<file path="src/rtl/route_sel_ctrl_pkg.sv">
// Shared types and constants for the route select controller.
// Holds the FSM states, the dual-rail token encodings and the default parameter values.
package route_sel_ctrl_pkg;

    localparam int DEPTH_DEF     = 4;
    localparam int CNT_W_DEF     = 8;
    localparam int TO_CYCLES_DEF = 255;

    localparam logic [1:0] DR_NULL = 2'b00;
    localparam logic [1:0] DR_ZERO = 2'b01;
    localparam logic [1:0] DR_ONE  = 2'b10;

    typedef enum logic [1:0] {
        S_IDLE = 2'd0,
        S_DATA = 2'd1,
        S_NULL = 2'd2
    } state_t;

    function automatic logic [1:0] dr_encode(input logic bit_i);
        return bit_i ? DR_ONE : DR_ZERO;
    endfunction

endpackage

</file>
<file path="src/rtl/route_sel_ctrl_sync2.sv">
// Two-flop synchroniser for a single asynchronous level.
// Latency: two clk_i edges; no backpressure.
module sync2 (
    input  logic clk_i,
    input  logic rst_i,
    input  logic d_i,
    output logic q_o
);

    logic meta_q;
    logic sync_q;

    always_ff @(posedge clk_i or posedge rst_i) begin
        if (rst_i) begin
            meta_q <= 1'b0;
            sync_q <= 1'b0;
        end else begin
            meta_q <= d_i;
            sync_q <= meta_q;
        end
    end

    assign q_o = sync_q;

endmodule

</file>
<file path="src/rtl/route_sel_ctrl.sv">
// Queues route requests and issues each as a dual-rail select token into a PCHB split.
// Latency: token on the first edge after the synchronised enable rises; route_ready drops only when the queue is full.
module route_sel_ctrl
    import route_sel_ctrl_pkg::*;
#(
    parameter int DEPTH     = DEPTH_DEF,
    parameter int CNT_W     = CNT_W_DEF,
    parameter int TO_CYCLES = TO_CYCLES_DEF
) (
    input  logic             CLK,
    input  logic             RESET,
    input  logic             route_valid,
    input  logic             route_dest,
    output logic             route_ready,
    output logic [1:0]       sel,
    input  logic             sele,
    output logic             busy,
    output logic [CNT_W-1:0] cnt0,
    output logic [CNT_W-1:0] cnt1,
    output logic             err
);

    localparam int AW   = (DEPTH > 1) ? $clog2(DEPTH) : 1;
    localparam int TO_W = $clog2(TO_CYCLES + 1);

    localparam logic [AW-1:0]    PTR_ONE = AW'(1);
    localparam logic [AW:0]      OCC_ONE = (AW + 1)'(1);
    localparam logic [AW:0]      OCC_MAX = (AW + 1)'(DEPTH);
    localparam logic [CNT_W-1:0] CNT_ONE = CNT_W'(1);
    localparam logic [TO_W-1:0]  TO_ONE  = TO_W'(1);
    localparam logic [TO_W-1:0]  TO_MAX  = TO_W'(TO_CYCLES);

    logic sele_s;

    sync2 u_sele_sync (
        .clk_i (CLK),
        .rst_i (RESET),
        .d_i   (sele),
        .q_o   (sele_s)
    );

    // Request queue: one destination bit per entry.
    logic [DEPTH-1:0] mem_q;
    logic [AW-1:0]    wr_ptr_q;
    logic [AW-1:0]    rd_ptr_q;
    logic [AW:0]      occ_q;
    logic             full;
    logic             empty;
    logic             push;
    logic             pop;
    logic             head_dat;

    assign full        = (occ_q == OCC_MAX);
    assign empty       = (occ_q == '0);
    assign route_ready = !full;
    assign push        = route_valid && !full;
    assign head_dat    = mem_q[rd_ptr_q];

    always_ff @(posedge CLK or posedge RESET) begin
        if (RESET) begin
            mem_q    <= '0;
            wr_ptr_q <= '0;
            rd_ptr_q <= '0;
            occ_q    <= '0;
        end else begin
            if (push) begin
                mem_q[wr_ptr_q] <= route_dest;
                wr_ptr_q        <= wr_ptr_q + PTR_ONE;
            end
            if (pop) begin
                rd_ptr_q <= rd_ptr_q + PTR_ONE;
            end
            case ({push, pop})
                2'b10:   occ_q <= occ_q + OCC_ONE;
                2'b01:   occ_q <= occ_q - OCC_ONE;
                default: occ_q <= occ_q;
            endcase
        end
    end

    // Handshake FSM.
    state_t           state_q, state_d;
    logic [1:0]       sel_q, sel_d;
    logic             head_q, head_d;
    logic [TO_W-1:0]  to_cnt_q, to_cnt_d;
    logic             err_q, err_d;
    logic [CNT_W-1:0] cnt0_q, cnt0_d;
    logic [CNT_W-1:0] cnt1_q, cnt1_d;

    always_ff @(posedge CLK or posedge RESET) begin
        if (RESET) begin
            state_q  <= S_IDLE;
            sel_q    <= DR_NULL;
            head_q   <= 1'b0;
            to_cnt_q <= '0;
            err_q    <= 1'b0;
            cnt0_q   <= '0;
            cnt1_q   <= '0;
        end else begin
            state_q  <= state_d;
            sel_q    <= sel_d;
            head_q   <= head_d;
            to_cnt_q <= to_cnt_d;
            err_q    <= err_d;
            cnt0_q   <= cnt0_d;
            cnt1_q   <= cnt1_d;
        end
    end

    always_comb begin
        state_d  = state_q;
        sel_d    = sel_q;
        head_d   = head_q;
        to_cnt_d = to_cnt_q;
        err_d    = err_q;
        cnt0_d   = cnt0_q;
        cnt1_d   = cnt1_q;
        pop      = 1'b0;

        case (state_q)
            S_IDLE: begin
                if (sele_s && !empty) begin
                    pop      = 1'b1;
                    head_d   = head_dat;
                    sel_d    = dr_encode(head_dat);
                    state_d  = S_DATA;
                    to_cnt_d = '0;
                end
            end
            S_DATA: begin
                if (!sele_s) begin
                    sel_d    = DR_NULL;
                    state_d  = S_NULL;
                    to_cnt_d = '0;
                    if (head_q) cnt1_d = cnt1_q + CNT_ONE;
                    else        cnt0_d = cnt0_q + CNT_ONE;
                end else if (to_cnt_q != TO_MAX) begin
                    to_cnt_d = to_cnt_q + TO_ONE;
                end
            end
            S_NULL: begin
                if (sele_s) begin
                    state_d  = S_IDLE;
                    to_cnt_d = '0;
                end else if (to_cnt_q != TO_MAX) begin
                    to_cnt_d = to_cnt_q + TO_ONE;
                end
            end
            default: begin
                state_d  = S_IDLE;
                sel_d    = DR_NULL;
                to_cnt_d = '0;
            end
        endcase

        // The timeout only flags a stuck split; the handshake keeps waiting.
        if (state_q != S_IDLE && state_d == state_q && to_cnt_d == TO_MAX) begin
            err_d = 1'b1;
        end
    end

    assign sel  = sel_q;
    assign busy = (state_q != S_IDLE) || !empty;
    assign cnt0 = cnt0_q;
    assign cnt1 = cnt1_q;
    assign err  = err_q;

endmodule

</file>
<file path="config.mk">
export PLATFORM = asap7
export DESIGN_NAME = route_sel_ctrl
export DESIGN_NICKNAME = d
export VERILOG_FILES = /design/src/rtl/route_sel_ctrl_pkg.sv /design/src/rtl/route_sel_ctrl_sync2.sv /design/src/rtl/route_sel_ctrl.sv
export SDC_FILE = /design/constraint.sdc
export NUM_CORES = 1
export LEC_CHECK = 0
export BUFFER_PORTS_ARGS = -buffer_cell BUFx4_ASAP7_75t_R
export CELL_PAD_IN_SITES_DETAIL_PLACEMENT = 2
export CELL_PAD_IN_SITES_GLOBAL_PLACEMENT = 2
export CORE_MARGIN = 1.5
export CORE_UTILIZATION = 43
export CORNER = TC
export DETAILED_ROUTE_END_ITERATION = 8
export MAX_ROUTING_LAYER = M5
export PLACE_DENSITY = 0.89
export SYNTH_ARGS = -nofsm -noshare
export SYNTH_HDL_FRONTEND = slang
export SYNTH_SLANG_ARGS = --single-unit
</file>
<file path="constraint.sdc">
# times in ps, capacitances in fF
create_clock -name CLK -period 930 [get_ports CLK]
set_clock_uncertainty 5 [all_clocks]
set_input_delay 0 -clock CLK [delete_from_list [all_inputs] [get_ports CLK]]
set_output_delay 0 -clock CLK [all_outputs]
set_load 1 [all_outputs]
</file>
# Word level (Yosys, flattened, before mapping)
# Cells that the tools add are included.
# word_totals
reg_bits	43
out_inout_bits	21
word_cells	73
# op_classes
n_addsub	7
order_cmp	3
n_eq_ne	10
n_mux	21
n_bitwise	3
n_reduce_logical	16
# ops
operator	n
$mux W8	4
$add A8 B1 Y8 const B	3
$pmux W8 S3	1
$mux W2	6
$pmux W2 S3	2
$reduce_and A3 Y1	3
$eq A8 B8 Y1 const B	1
$ne A8 B8 Y1 const B	1
$lt A2 B3 Y1 const B	2
$pmux W3 S2	1
$logic_and A1 B1 Y1	5
$add A2 B1 Y2 const B	2
$bwmux W4	1
$eq A2 B1 Y1 const B	2
$eq A2 B2 Y1 const B	2
$mux W1	4
$ne A2 B2 Y1 const B	2
$reduce_bool A2 Y1	2
$add A3 B1 Y3 const B	1
$eq A3 B3 Y1 const B	1
$logic_not A3 Y1	1
$not A1 Y1	3
$sub A3 B1 Y3 const B	1
$bmux W1 S2	1
7 further kinds	8

# Logic depth before layout (Yosys ltp)
# Gate-level depths: netlist of the first run.
# depth
depth_word	8
ltp_mapped	9
ltp_nobuf	6

# Hierarchy
# From an unflattened synthesis of the first run, not the netlist that was laid out.
# hier_totals
hier_cells	226
area_unflattened_um2	33.855
# modules_own_cells
module	n_inst	cells_each	area_each_um2	seq_area_each_um2
route_sel_ctrl	1	220	32.834	15.542
sync2	1	6	1.021	0.758

# Worst setup path after synthesis of the first run
# Ideal clock, no wire load.
# synth_path
path_type	register to register
startpoint	register u_sele_sync.sync_q (netlist: u_sele_sync.q_o)
endpoint	register cnt1_q[7] (netlist: cnt1[7])
setup_ps	24.6
arrival_time_ps	279.2
t_required_ps	900.4
slack_ps	621.1
stages_incl_launch_ff	7
period_less_slack_ps	308.9
path_cell_list	DFFASRHQNx1 INVx1 OR3x1 OR3x1 OR5x1 OR3x1 XNOR2x1
# synth_between
elab_chain_cells	2
# synth_lines
element	line	text
start: declaration	route_sel_ctrl_sync2.sv:11	logic sync_q;
start signal: assignment	route_sel_ctrl_sync2.sv:19	sync_q <= meta_q;
$not A1 Y1 (no line)	-	
$reduce_and A3 Y1 (no line)	-	
end signal: assignment	route_sel_ctrl.sv:106	cnt1_q <= cnt1_d;
end: declaration	route_sel_ctrl.sv:88	logic [CNT_W-1:0] cnt1_q, cnt1_d;
# No other way between the ends.
# A chain may end at the register's enable or synchronous reset.

# Worst setup path after layout of the first run
# layout_path
startpoint	register state_q[0]
endpoint	register cnt1_q[7] (netlist: cnt1[7])
# layout_between
elab_chain_cells	2
# layout_lines
element	line	text
start: declaration	route_sel_ctrl.sv:82	state_t state_q, state_d;
start signal: assignment	route_sel_ctrl.sv:100	state_q <= state_d;
$eq A2 B1 Y1	route_sel_ctrl.sv:120	case (state_q)
$reduce_and A3 Y1 (no line)	-	
# No other way between the ends.

==> results.tsv, run 1 <==
metric	value	unit
status	finished clean	
Iter 0 DRT Violations	54	
Slew @ Worst Pin	136	ps
RSZ-0062 raised after global routing	no	
flops & latches, synth	43	
Worst Path Buf+Inv	0	
Yosys Warn Count	1	
Max stage delay on crit path	95	ps
sequential share of the synthesized area	49.5	%
CP startpoint kind	register	
Vias	2155	
cells along the critical path	OR3x1 > OR3x1 > OR5x1 > OR3x1 > XNOR2x1	
clk sinks	43	
CTS buffer count	5	
Post-route DRC	0	
post-synth cell types	29	
# diodes	0	
GR Layer Usage M4	1.60	%
Final Setup Violations	0	
DP HPWL	472	um
post-synth top area share	49.5	%
Reg power frac	42.2	%
CP max FO	9	
Sw Pwr	0.0788	mW
M2 Usage GRT	13.5	%
maximum VDD drop	1030	uV
Crit. End Element	register	
first drt pass iteration count	3	
end of the worst register-to-register path	cnt1[7]	
Initial Util	45.3	%
PwrDens	5150	nW/um2
Logic pwr share	46.1	%
vias per cell	5.84	
Worst Setup Path Type	register to register	
syn avg cell area	0.146	um2
largest cells by area after synthesis	DFFASRHQNx1 49%, XNOR2x2 7.3%, INVx1 5.2%, OR3x1 4.2%, OA21x2 3.4%	
cell taking the most area after synthesis	DFFASRHQNx1	
Routed Antenna Nets	0	
clk buf depth	2	
Setup Fix Bufs, Post-CTS	0	
die area	138	um2
Leak	27.8	nW
fin crit period	332	ps
I/O pin count	26	
reg-to-reg startpoint	state_q[0]	
Root Driver	BUFx2	
Core Rows	31	
Pint	0.127	mW
CP Data Arrival Time	364	ps
clk slew on worst S/H paths	39	ps
switching part of the total power	38.2	%
most frequent cells in the layout	43 x DFFASRHQNx1, 43 x TIEHIx1, 39 x INVx1	
Final Wtd Congestion	0.494	
Overflow after GRT	0	
largest net degree at the start of global routing	44	
wire per inst	1.69	um
max_cap viols	0	
period utilization	35.7	%
Syn Std Cell Area	32.9	um2
CP max stage cell	DFFASRHQNx1	
share of cells above drive strength 1	31.6	%
Post-Synthesis Cells	226	
fin nets	312	
reg2reg path depth	5	
first-pass GRT wire length	1.06	mm
flop-to-flop setup slack	598	ps
Fin Setup TNS	0	ps
Clk network pwr share	11.8	%
hold path start	sele	
total track usage	7.68	%
area of the core	72.8	um2
critical path's top delay family	simple AND/OR/NAND/NOR gates	
fmax	3.01	GHz
Final Max Slew Viols	0	
M3 usage	12.0	%
htree depth	2	
Die X	11.8	um
# port buffers	25	
Routed WL	625	um
post-placement cell area	38.6	um2
Top Usage Layer GRT	M2	
worst hold path endpoint	u_sele_sync.meta_q	
via count of the first global-routing pass	2152	
relative slew slack	57.4	%
Worst-Skew Late Latency	55	ps
CTS resizes	0	
hold depth	5	
final hold violation count	0	
CTS tree	built	
HP Class	primary input to register	
Worst path most repeated cell	OR3x1	
Area growth syn-to-layout	21.5	%
hold_ws	11.5	ps
die height	11.8	um
Final Cell Area	40.0	um2
CP required	962	ps
how the worst max path moves through the flow:
stage	startpoint	endpoint	slack, ps	depth (start not counted)
2_1_floorplan	u_sele_sync.q_o	cnt1[7]	621	6
6_report	state_q[0]	cnt1[7]	598	5
5_1_grt	u_sele_sync.q_o	cnt1[7]	587	6
4_1_cts	state_q[0]	cnt1[7]	598	5
3_3_place_gp	state_q[1]	cnt1[7]	609	6
3_5_place_dp	state_q[1]	cnt1[7]	597	6
sequential cells by signal, indices dropped and copies added, names as in the netlist:
| name | flops |
|---|---|
| u_sele_sync.q_o | 1 |
| err | 1 |
| mem_q | 4 |
| to_cnt_q | 8 |
| u_sele_sync.meta_q | 1 |
| rd_ptr_q | 2 |
| cnt0 | 8 |
| sel | 2 |
| cnt1 | 8 |
| occ_q | 3 |
| state_q | 2 |
| wr_ptr_q | 2 |
| head_q | 1 |
kinds of logic after synthesis:
group	Yosys count	synth area share (%)
simple gates	74	20.2
buf+inv	47	7.35
compound gates	44	14.5
xor+xnor	17	8.32
other cells	1	0.133
flops	43	49.5
through the flow:
stage | worst slack [ps] | util [%] | power [mW] | std cells
floorplan | 621 | - | 0.164 | 268
global placement | 609 | 53.0 | 0.180 | 349
detailed placement | 597 | 53.0 | 0.183 | 349
CTS | 598 | 54.8 | 0.207 | 367
global route | 587 | 55.0 | 0.215 | 369
finish | 598 | 55.0 | 0.206 | 369
worst reg2reg max path: stages (launching register included):
cell	delay [ps]
DFFASRHQNx1	95
OR3x1	50
OR3x1	45
OR5x1	62
OR3x1	41
XNOR2x1	16
per-layer routing:
| layer | routed length (um) | up-vias |
|---|---|---|
| M1 | - | 844 |
| M2 | 259 | 1208 |
| M3 | 313 | 91 |
| M4 | 36 | 12 |
| M5 | 16 | 0 |
| M6 | 0 | 0 |
| M7 | 0 | - |
power by group through the flow:
stage                     clock network [mW]  logic [mW]  registers [mW]
after floorplan                            0      0.0801          0.0836
after global placement                     0      0.0923          0.0881
after detailed placement                   0      0.0939          0.0886
after CTS                             0.0245      0.0958          0.0870
after global routing                  0.0262       0.101          0.0886
final                                 0.0242      0.0951          0.0869
cells in the mapped netlist, drive strengths merged:
cell / n
AND4: 2
AOI21: 3
OR4: 4
XNOR2: 16
NAND2: 12
OAI21: 9
AND3: 9
AO32: 3
TIEHI: 1
DFFASRHQN: 43
OR2: 7
INV: 40
XOR2: 1
AO221: 1
AND2: 11
NOR3: 1
OA211: 4
BUF: 7
AO21: 12
OA21: 11
OR5: 1
NOR2: 11
AO31: 1
OR3: 16
cell type report:
class	count	area (um2)
Clock buffer	6	0.437
Clock inverter	1	0.0729
Fill cell	500	32.7
Inverter	40	1.76
Multi-Input combinational cell	135	14.2
Sequential cell	43	16.3
Tap cell	62	1.81
Tie cell	43	1.88
Timing Repair Buffer	39	3.59
what timing repair did:
action | in CTS | in global routing
endpoints found under the setup margin | 0 | 0
hold endpoints to repair | 51 | 3
hold buffers | 11 | 2
Note: power is estimated with default switching activity, not from simulation.
==> inputs of run 2 (changes only) <==
--- a/config.mk
+++ b/config.mk
@@ -9,11 +9,11 @@
 export CELL_PAD_IN_SITES_DETAIL_PLACEMENT = 2
 export CELL_PAD_IN_SITES_GLOBAL_PLACEMENT = 2
 export CORE_MARGIN = 1.5
-export CORE_UTILIZATION = 43
+export CORE_UTILIZATION = 36
 export CORNER = TC
 export DETAILED_ROUTE_END_ITERATION = 8
 export MAX_ROUTING_LAYER = M5
-export PLACE_DENSITY = 0.89
+export PLACE_DENSITY = 0.8
 export SYNTH_ARGS = -nofsm -noshare
 export SYNTH_HDL_FRONTEND = slang
 export SYNTH_SLANG_ARGS = --single-unit
==> constraint.sdc (replaced) <==
# times in ps, capacitances in fF
create_clock -name CLK -period 290 [get_ports CLK]
set_clock_uncertainty 5 [all_clocks]
set_input_delay 0 -clock CLK [delete_from_list [all_inputs] [get_ports CLK]]
set_output_delay 0 -clock CLK [all_outputs]
set_load 1 [all_outputs]
==> run 2 against run 1 <==
Setup slack got worse by 590 ps. Global-route usage fell by 1.1 points. Final cell count rose by 6.8%. Largest cell class unchanged. First-iteration DRC count fell by 52%. Register-to-register slack got worse by 590 ps. Clock power rose to 4.1 times the previous value. Count of clock-buffer cells in the layout rose by 1. Via count rose by 2.3%. Die area rose by 14%. Non-clock buffer count rose by 18. Routed wire length fell by 0.64%.
==> results.tsv, run 2 (same netlist as run 1, synthesis figures left out) <==
metric	value	unit	change
DP HPWL	477	um	+1.1%
Iter 0 DRT Violations	26		-52%
M4 routed WL	26	um	-28%
CP required	324	ps	-637 ps
Final Max Slew Viols	0		unchanged
PwrDens	16700	nW/um2	+220%
fmax	3.56	GHz	+18%
placed instance count	370		+6.0%
clk slew on worst S/H paths	39	ps	about the same
Root Driver	BUFx2		
Area growth syn-to-layout	28.4	%	
CTS tree	built		
die area	158	um2	+14%
Routed Antenna Nets	0		unchanged
overall power	0.707	mW	+240%
first-pass GRT wire length	1.08	mm	+2.3%
Final Wtd Congestion	0.526		+6.4%
CP max FO	5		-4
Slew @ Worst Pin	187	ps	+50.4 ps
Routed WL	621	um	-0.64%
Final WS setup	9.11	ps	-589 ps
clk buf depth	2		unchanged
clk sinks	43		unchanged
Core Rows	34		+9.7%
# port buffers	25		unchanged
die height	12.6	um	+6.9%
number of fill cells	582		+16%
Final Cell Area	42.3	um2	+5.6%
largest net degree at the start of global routing	44		unchanged
post-placement cell area	40.1	um2	+4.1%
WL M3	322	um	+2.9%
hold_ws	3.81	ps	-7.67 ps
Routed M2 length	259	um	unchanged
wire per inst	1.58	um	-6.9%
final hold violation count	0		unchanged
CP Data Arrival Time	315	ps	-49 ps
Vias	2204		+2.3%
status	finished clean		
Post-route DRC	0		unchanged
Worst-Skew Late Latency	55	ps	about the same
Worst Setup Path Type	register to register		
reg-to-reg startpoint	to_cnt_q[0]		
HP Class	primary input to async pin		
share of cells above drive strength 1	36.8	%	+5.2 points
I/O pin count	26		unchanged
# diodes	0		unchanged
CP startpoint kind	register		
pre-CTS setup slack	7.61	ps	-589 ps
via count of the first global-routing pass	2317		+7.7%
first drt pass iteration count	3		unchanged
most frequent cells in the layout	43 x DFFASRHQNx1, 43 x TIEHIx1, 37 x INVx1		
vias per cell	5.59		-4.2%
htree depth	2		unchanged
Crit. End Element	register		
fin crit period	281	ps	-51.4 ps
relative slew slack	41.6	%	-16 points
Crit. Startpoint	to_cnt_q[0]		
Initial Util	37.8	%	-7.5 points
fin nets	330		+5.8%
RSZ-0062 raised after global routing	no		
Final Setup Violations	0		unchanged
max_cap viols	0		unchanged
period utilization	96.9	%	+61 points
Die X	12.6	um	+6.9%
area of the core	87.2	um2	+20%
non-filler cells, final	394		+6.8%
maximum VDD drop	4080	uV	+300%
CTS buffer count	5		unchanged
Overflow after GRT	0		unchanged
Leak	31.9	nW	+15%
total track usage	6.61	%	-1.1 points
[run 2: routing by layer]
| layer | vias up | part of all wire (%) | GRT usage, % |
|---|---|---|---|
| M2 | 1263 | 42 | 10.9 |
| M1 | 880 | - | - |
| M5 | 0 | 2.1 | 1.26 |
| M7 | - | 0 | - |
| M3 | 46 | 52 | 10.8 |
| M6 | 0 | 0 | - |
| M4 | 15 | 4.2 | 1.60 |
[run 2: area by class of cell]
class	instances	area, um2	share of cell area, %
clock buffers	7	0.714	1.69
flip-flops and latches	43	16.3	38.6
clock inverters	1	0.0875	0.207
repair buffers	57	5.23	12.4
tie cells	43	1.88	4.45
well taps	68	1.98	4.69
inverters	40	1.79	4.24
multi-input cells	135	14.3	33.8
[run 2: metrics by stage]
stage               TNS [ps]  utilization [%]
finish                     0             48.5
global route               0             48.5
CTS                        0             48.1
detailed placement         0             46.0
global placement           0             46.0
floorplan              -36.3                -
[run 2: final timing paths]
path / endpoint / cells after the start / slack (ps)
setup / recovery: err / 7 / 9
hold / removal: cnt0[7] / 3 / 4
setup reg to reg: err / 7 / 9
hold reg to reg: u_sele_sync.q_o / 1 / 44
max in group asynchronous: wr_ptr_q[1] / 3 / 238
min in group CLK: u_sele_sync.meta_q / 5 / 10
[run 2: power breakdown]
| part | switching, mW | internal, mW | total [mW] |
|---|---|---|---|
| clock | 0.0567 | 0.0423 | 0.0990 |
| sequential | 0.0448 | 0.217 | 0.261 |
| combinational | 0.156 | 0.191 | 0.347 |
| total | 0.257 | 0.450 | 0.707 |
[run 2: timing repair]
item	CTS	global route
setup buffers	2	2
pin swaps	1	2
gates resized for setup	0	3
hold buffers	12	0
hold endpoints to repair	51	0
setup endpoints to repair	1	3
[run 2: critical path, cell delays in order, from the launching register on]
cell and delay (ps):
DFFASRHQNx1 68, OR3x2 47, BUFx3 25, NOR2x1 13, OR2x2 22, AND4x1 31, AND4x1 33, AO31x2 22
==> inputs of run 3 (changes only) <==
--- a/config.mk
+++ b/config.mk
@@ -9,11 +9,11 @@
 export CELL_PAD_IN_SITES_DETAIL_PLACEMENT = 2
 export CELL_PAD_IN_SITES_GLOBAL_PLACEMENT = 2
 export CORE_MARGIN = 1.5
-export CORE_UTILIZATION = 36
+export CORE_UTILIZATION = 43
 export CORNER = TC
 export DETAILED_ROUTE_END_ITERATION = 8
 export MAX_ROUTING_LAYER = M5
-export PLACE_DENSITY = 0.8
+export PLACE_DENSITY = 0.89
 export SYNTH_ARGS = -nofsm -noshare
 export SYNTH_HDL_FRONTEND = slang
 export SYNTH_SLANG_ARGS = --single-unit
==> constraint.sdc (replaced) <==
# times in ps, capacitances in fF
create_clock -name CLK -period 360 [get_ports CLK]
set_clock_uncertainty 5 [all_clocks]
set_input_delay 0 -clock CLK [delete_from_list [all_inputs] [get_ports CLK]]
set_output_delay 0 -clock CLK [all_outputs]
set_load 1 [all_outputs]
==> run 3 against run 2 <==
Cell area fell by 4.0%. Utilization rose by 7.3 points. Fmax fell by 9.7%. First-iteration DRC count rose by 81%.
==> results.tsv, run 3 (same netlist as run 1, synthesis figures left out) <==
metric	value	unit	change
first-pass GRT wire length	1.07	mm	-1.1%
first drt pass iteration count	2		-1
# port buffers	25		unchanged
Overflow after GRT	0		unchanged
flop-to-flop setup slack	49	ps	+40 ps
Core Rows	31		-8.8%
placed instance count	352		-4.9%
CP required	396	ps	+72 ps
die area	138	um2	-13%
total track usage	7.77	%	+1.2 points
period utilization	86.4	%	-10 points
overall power	0.558	mW	-21%
CP max FO	7		+2
htree depth	2		unchanged
Leak	28.6	nW	-10%
RSZ-0062 raised after global routing	no		
Worst-Skew Late Latency	56	ps	about the same
Worst Setup Path Type	register to register		
largest net degree at the start of global routing	44		unchanged
CP Data Arrival Time	347	ps	+32 ps
HP Class	primary input to register		
Post-route DRC	0		unchanged
# diodes	0		unchanged
Final Setup Violations	0		unchanged
fmax	3.22	GHz	-9.7%
clk sinks	43		unchanged
Final Max Slew Viols	0		unchanged
Routed Antenna Nets	0		unchanged
cells along the critical path	OR3x1 > OR3x1 > NAND2x1 > AND4x1 > AND4x1 > AO31x2		
non-filler cells, final	373		-5.3%
Max stage delay on crit path	84	ps	+16 ps
Final Wtd Congestion	0.498		-5.2%
wire per inst	1.71	um	+8.2%
Area growth syn-to-layout	23.2	%	
CTS tree	built		
Crit. End Element	register		
Final Util	55.8	%	+7.3 points
Routed WL	636	um	+2.4%
fin crit period	311	ps	+30.1 ps
PwrDens	13700	nW/um2	-18%
die height	11.8	um	-6.5%
DP HPWL	466	um	-2.1%
Iter 0 DRT Violations	47		+81%
most frequent cells in the layout	43 x DFFASRHQNx1, 43 x TIEHIx1, 39 x INVx1		
CTS buffer count	5		unchanged
CP startpoint kind	register		
Setup Fix Bufs, Post-CTS	0		-2
fin nets	315		-4.5%
Hold-fix buffers, CTS	11		-1
Die X	11.8	um	-6.5%
vias per cell	5.88		+5.1%
post-placement cell area	38.8	um2	-3.3%
Fin Setup TNS	0	ps	unchanged
Initial Util	45.3	%	+7.5 points
clk slew on worst S/H paths	39	ps	about the same
via count of the first global-routing pass	2225		-4.0%
Root Driver	BUFx2		
M4 routed WL	37	um	+42%
Final Cell Area	40.6	um2	-4.0%
WL M3	308	um	-4.3%
I/O pin count	26		unchanged
max_cap viols	0		unchanged
CP max stage cell	DFFASRHQNx1		
Slew @ Worst Pin	135	ps	-51.9 ps
final hold violation count	0		unchanged
share of cells above drive strength 1	32.5	%	-4.3 points
maximum VDD drop	2750	uV	-33%
area of the core	72.8	um2	-17%
Vias	2193		-0.50%
clk buf depth	2		unchanged
relative slew slack	57.8	%	+16 points
Routed M2 length	275	um	+6.2%
CTS resizes	0		unchanged
status	finished clean		
run 3: routing by layer:
metal  part of all wire [%]  track usage, %
M7                        0               -
M6                        0               -
M5                      2.2            1.77
M4                      5.8            1.48
M3                       48            12.1
M2                       43            13.6
run 3: layout make-up:
cell class	instances	area [um2]
Clock buffer	7	0.744
Clock inverter	1	0.0729
Fill cell	502	32.2
Inverter	40	1.76
Multi-Input combinational cell	135	14.2
Sequential cell	43	16.3
Tap cell	62	1.81
Tie cell	43	1.88
Timing Repair Buffer	42	3.85
run 3: report_power, final:
| part | internal [mW] | switching [mW] |
|---|---|---|
| clock | 0.0362 | 0.0463 |
| combinational | 0.141 | 0.117 |
| sequential | 0.174 | 0.0433 |
run 3: path summary, 6_finish.rpt:
kind / start / to / depth (start not counted)
min in group asynchronous: RESET / to_cnt_q[4] / 5
min reg2reg: u_sele_sync.meta_q / u_sele_sync.q_o / 1
max in group asynchronous: RESET / head_q / 5
max reg2reg: to_cnt_q[0] / err / 6
min: sele / u_sele_sync.meta_q / 5
max: to_cnt_q[0] / err / 6
run 3: through the flow:
stage | hold slack, ps | worst slack, ps
floorplan | -15.4 | 51.1
global placement | 7.54 | 62.7
detailed placement | 7.59 | 56.0
CTS | 0.303 | 48.3
global route | 4.30 | 39.0
finish | 9.27 | 49.0
run 3: worst max-delay path: cells and delay by family (launching register included):
family | cells | cell delay [ps]
and+or+nand+nor | 5 | 184
DFF | 1 | 84
AOI/OAI and AO/OA | 1 | 22
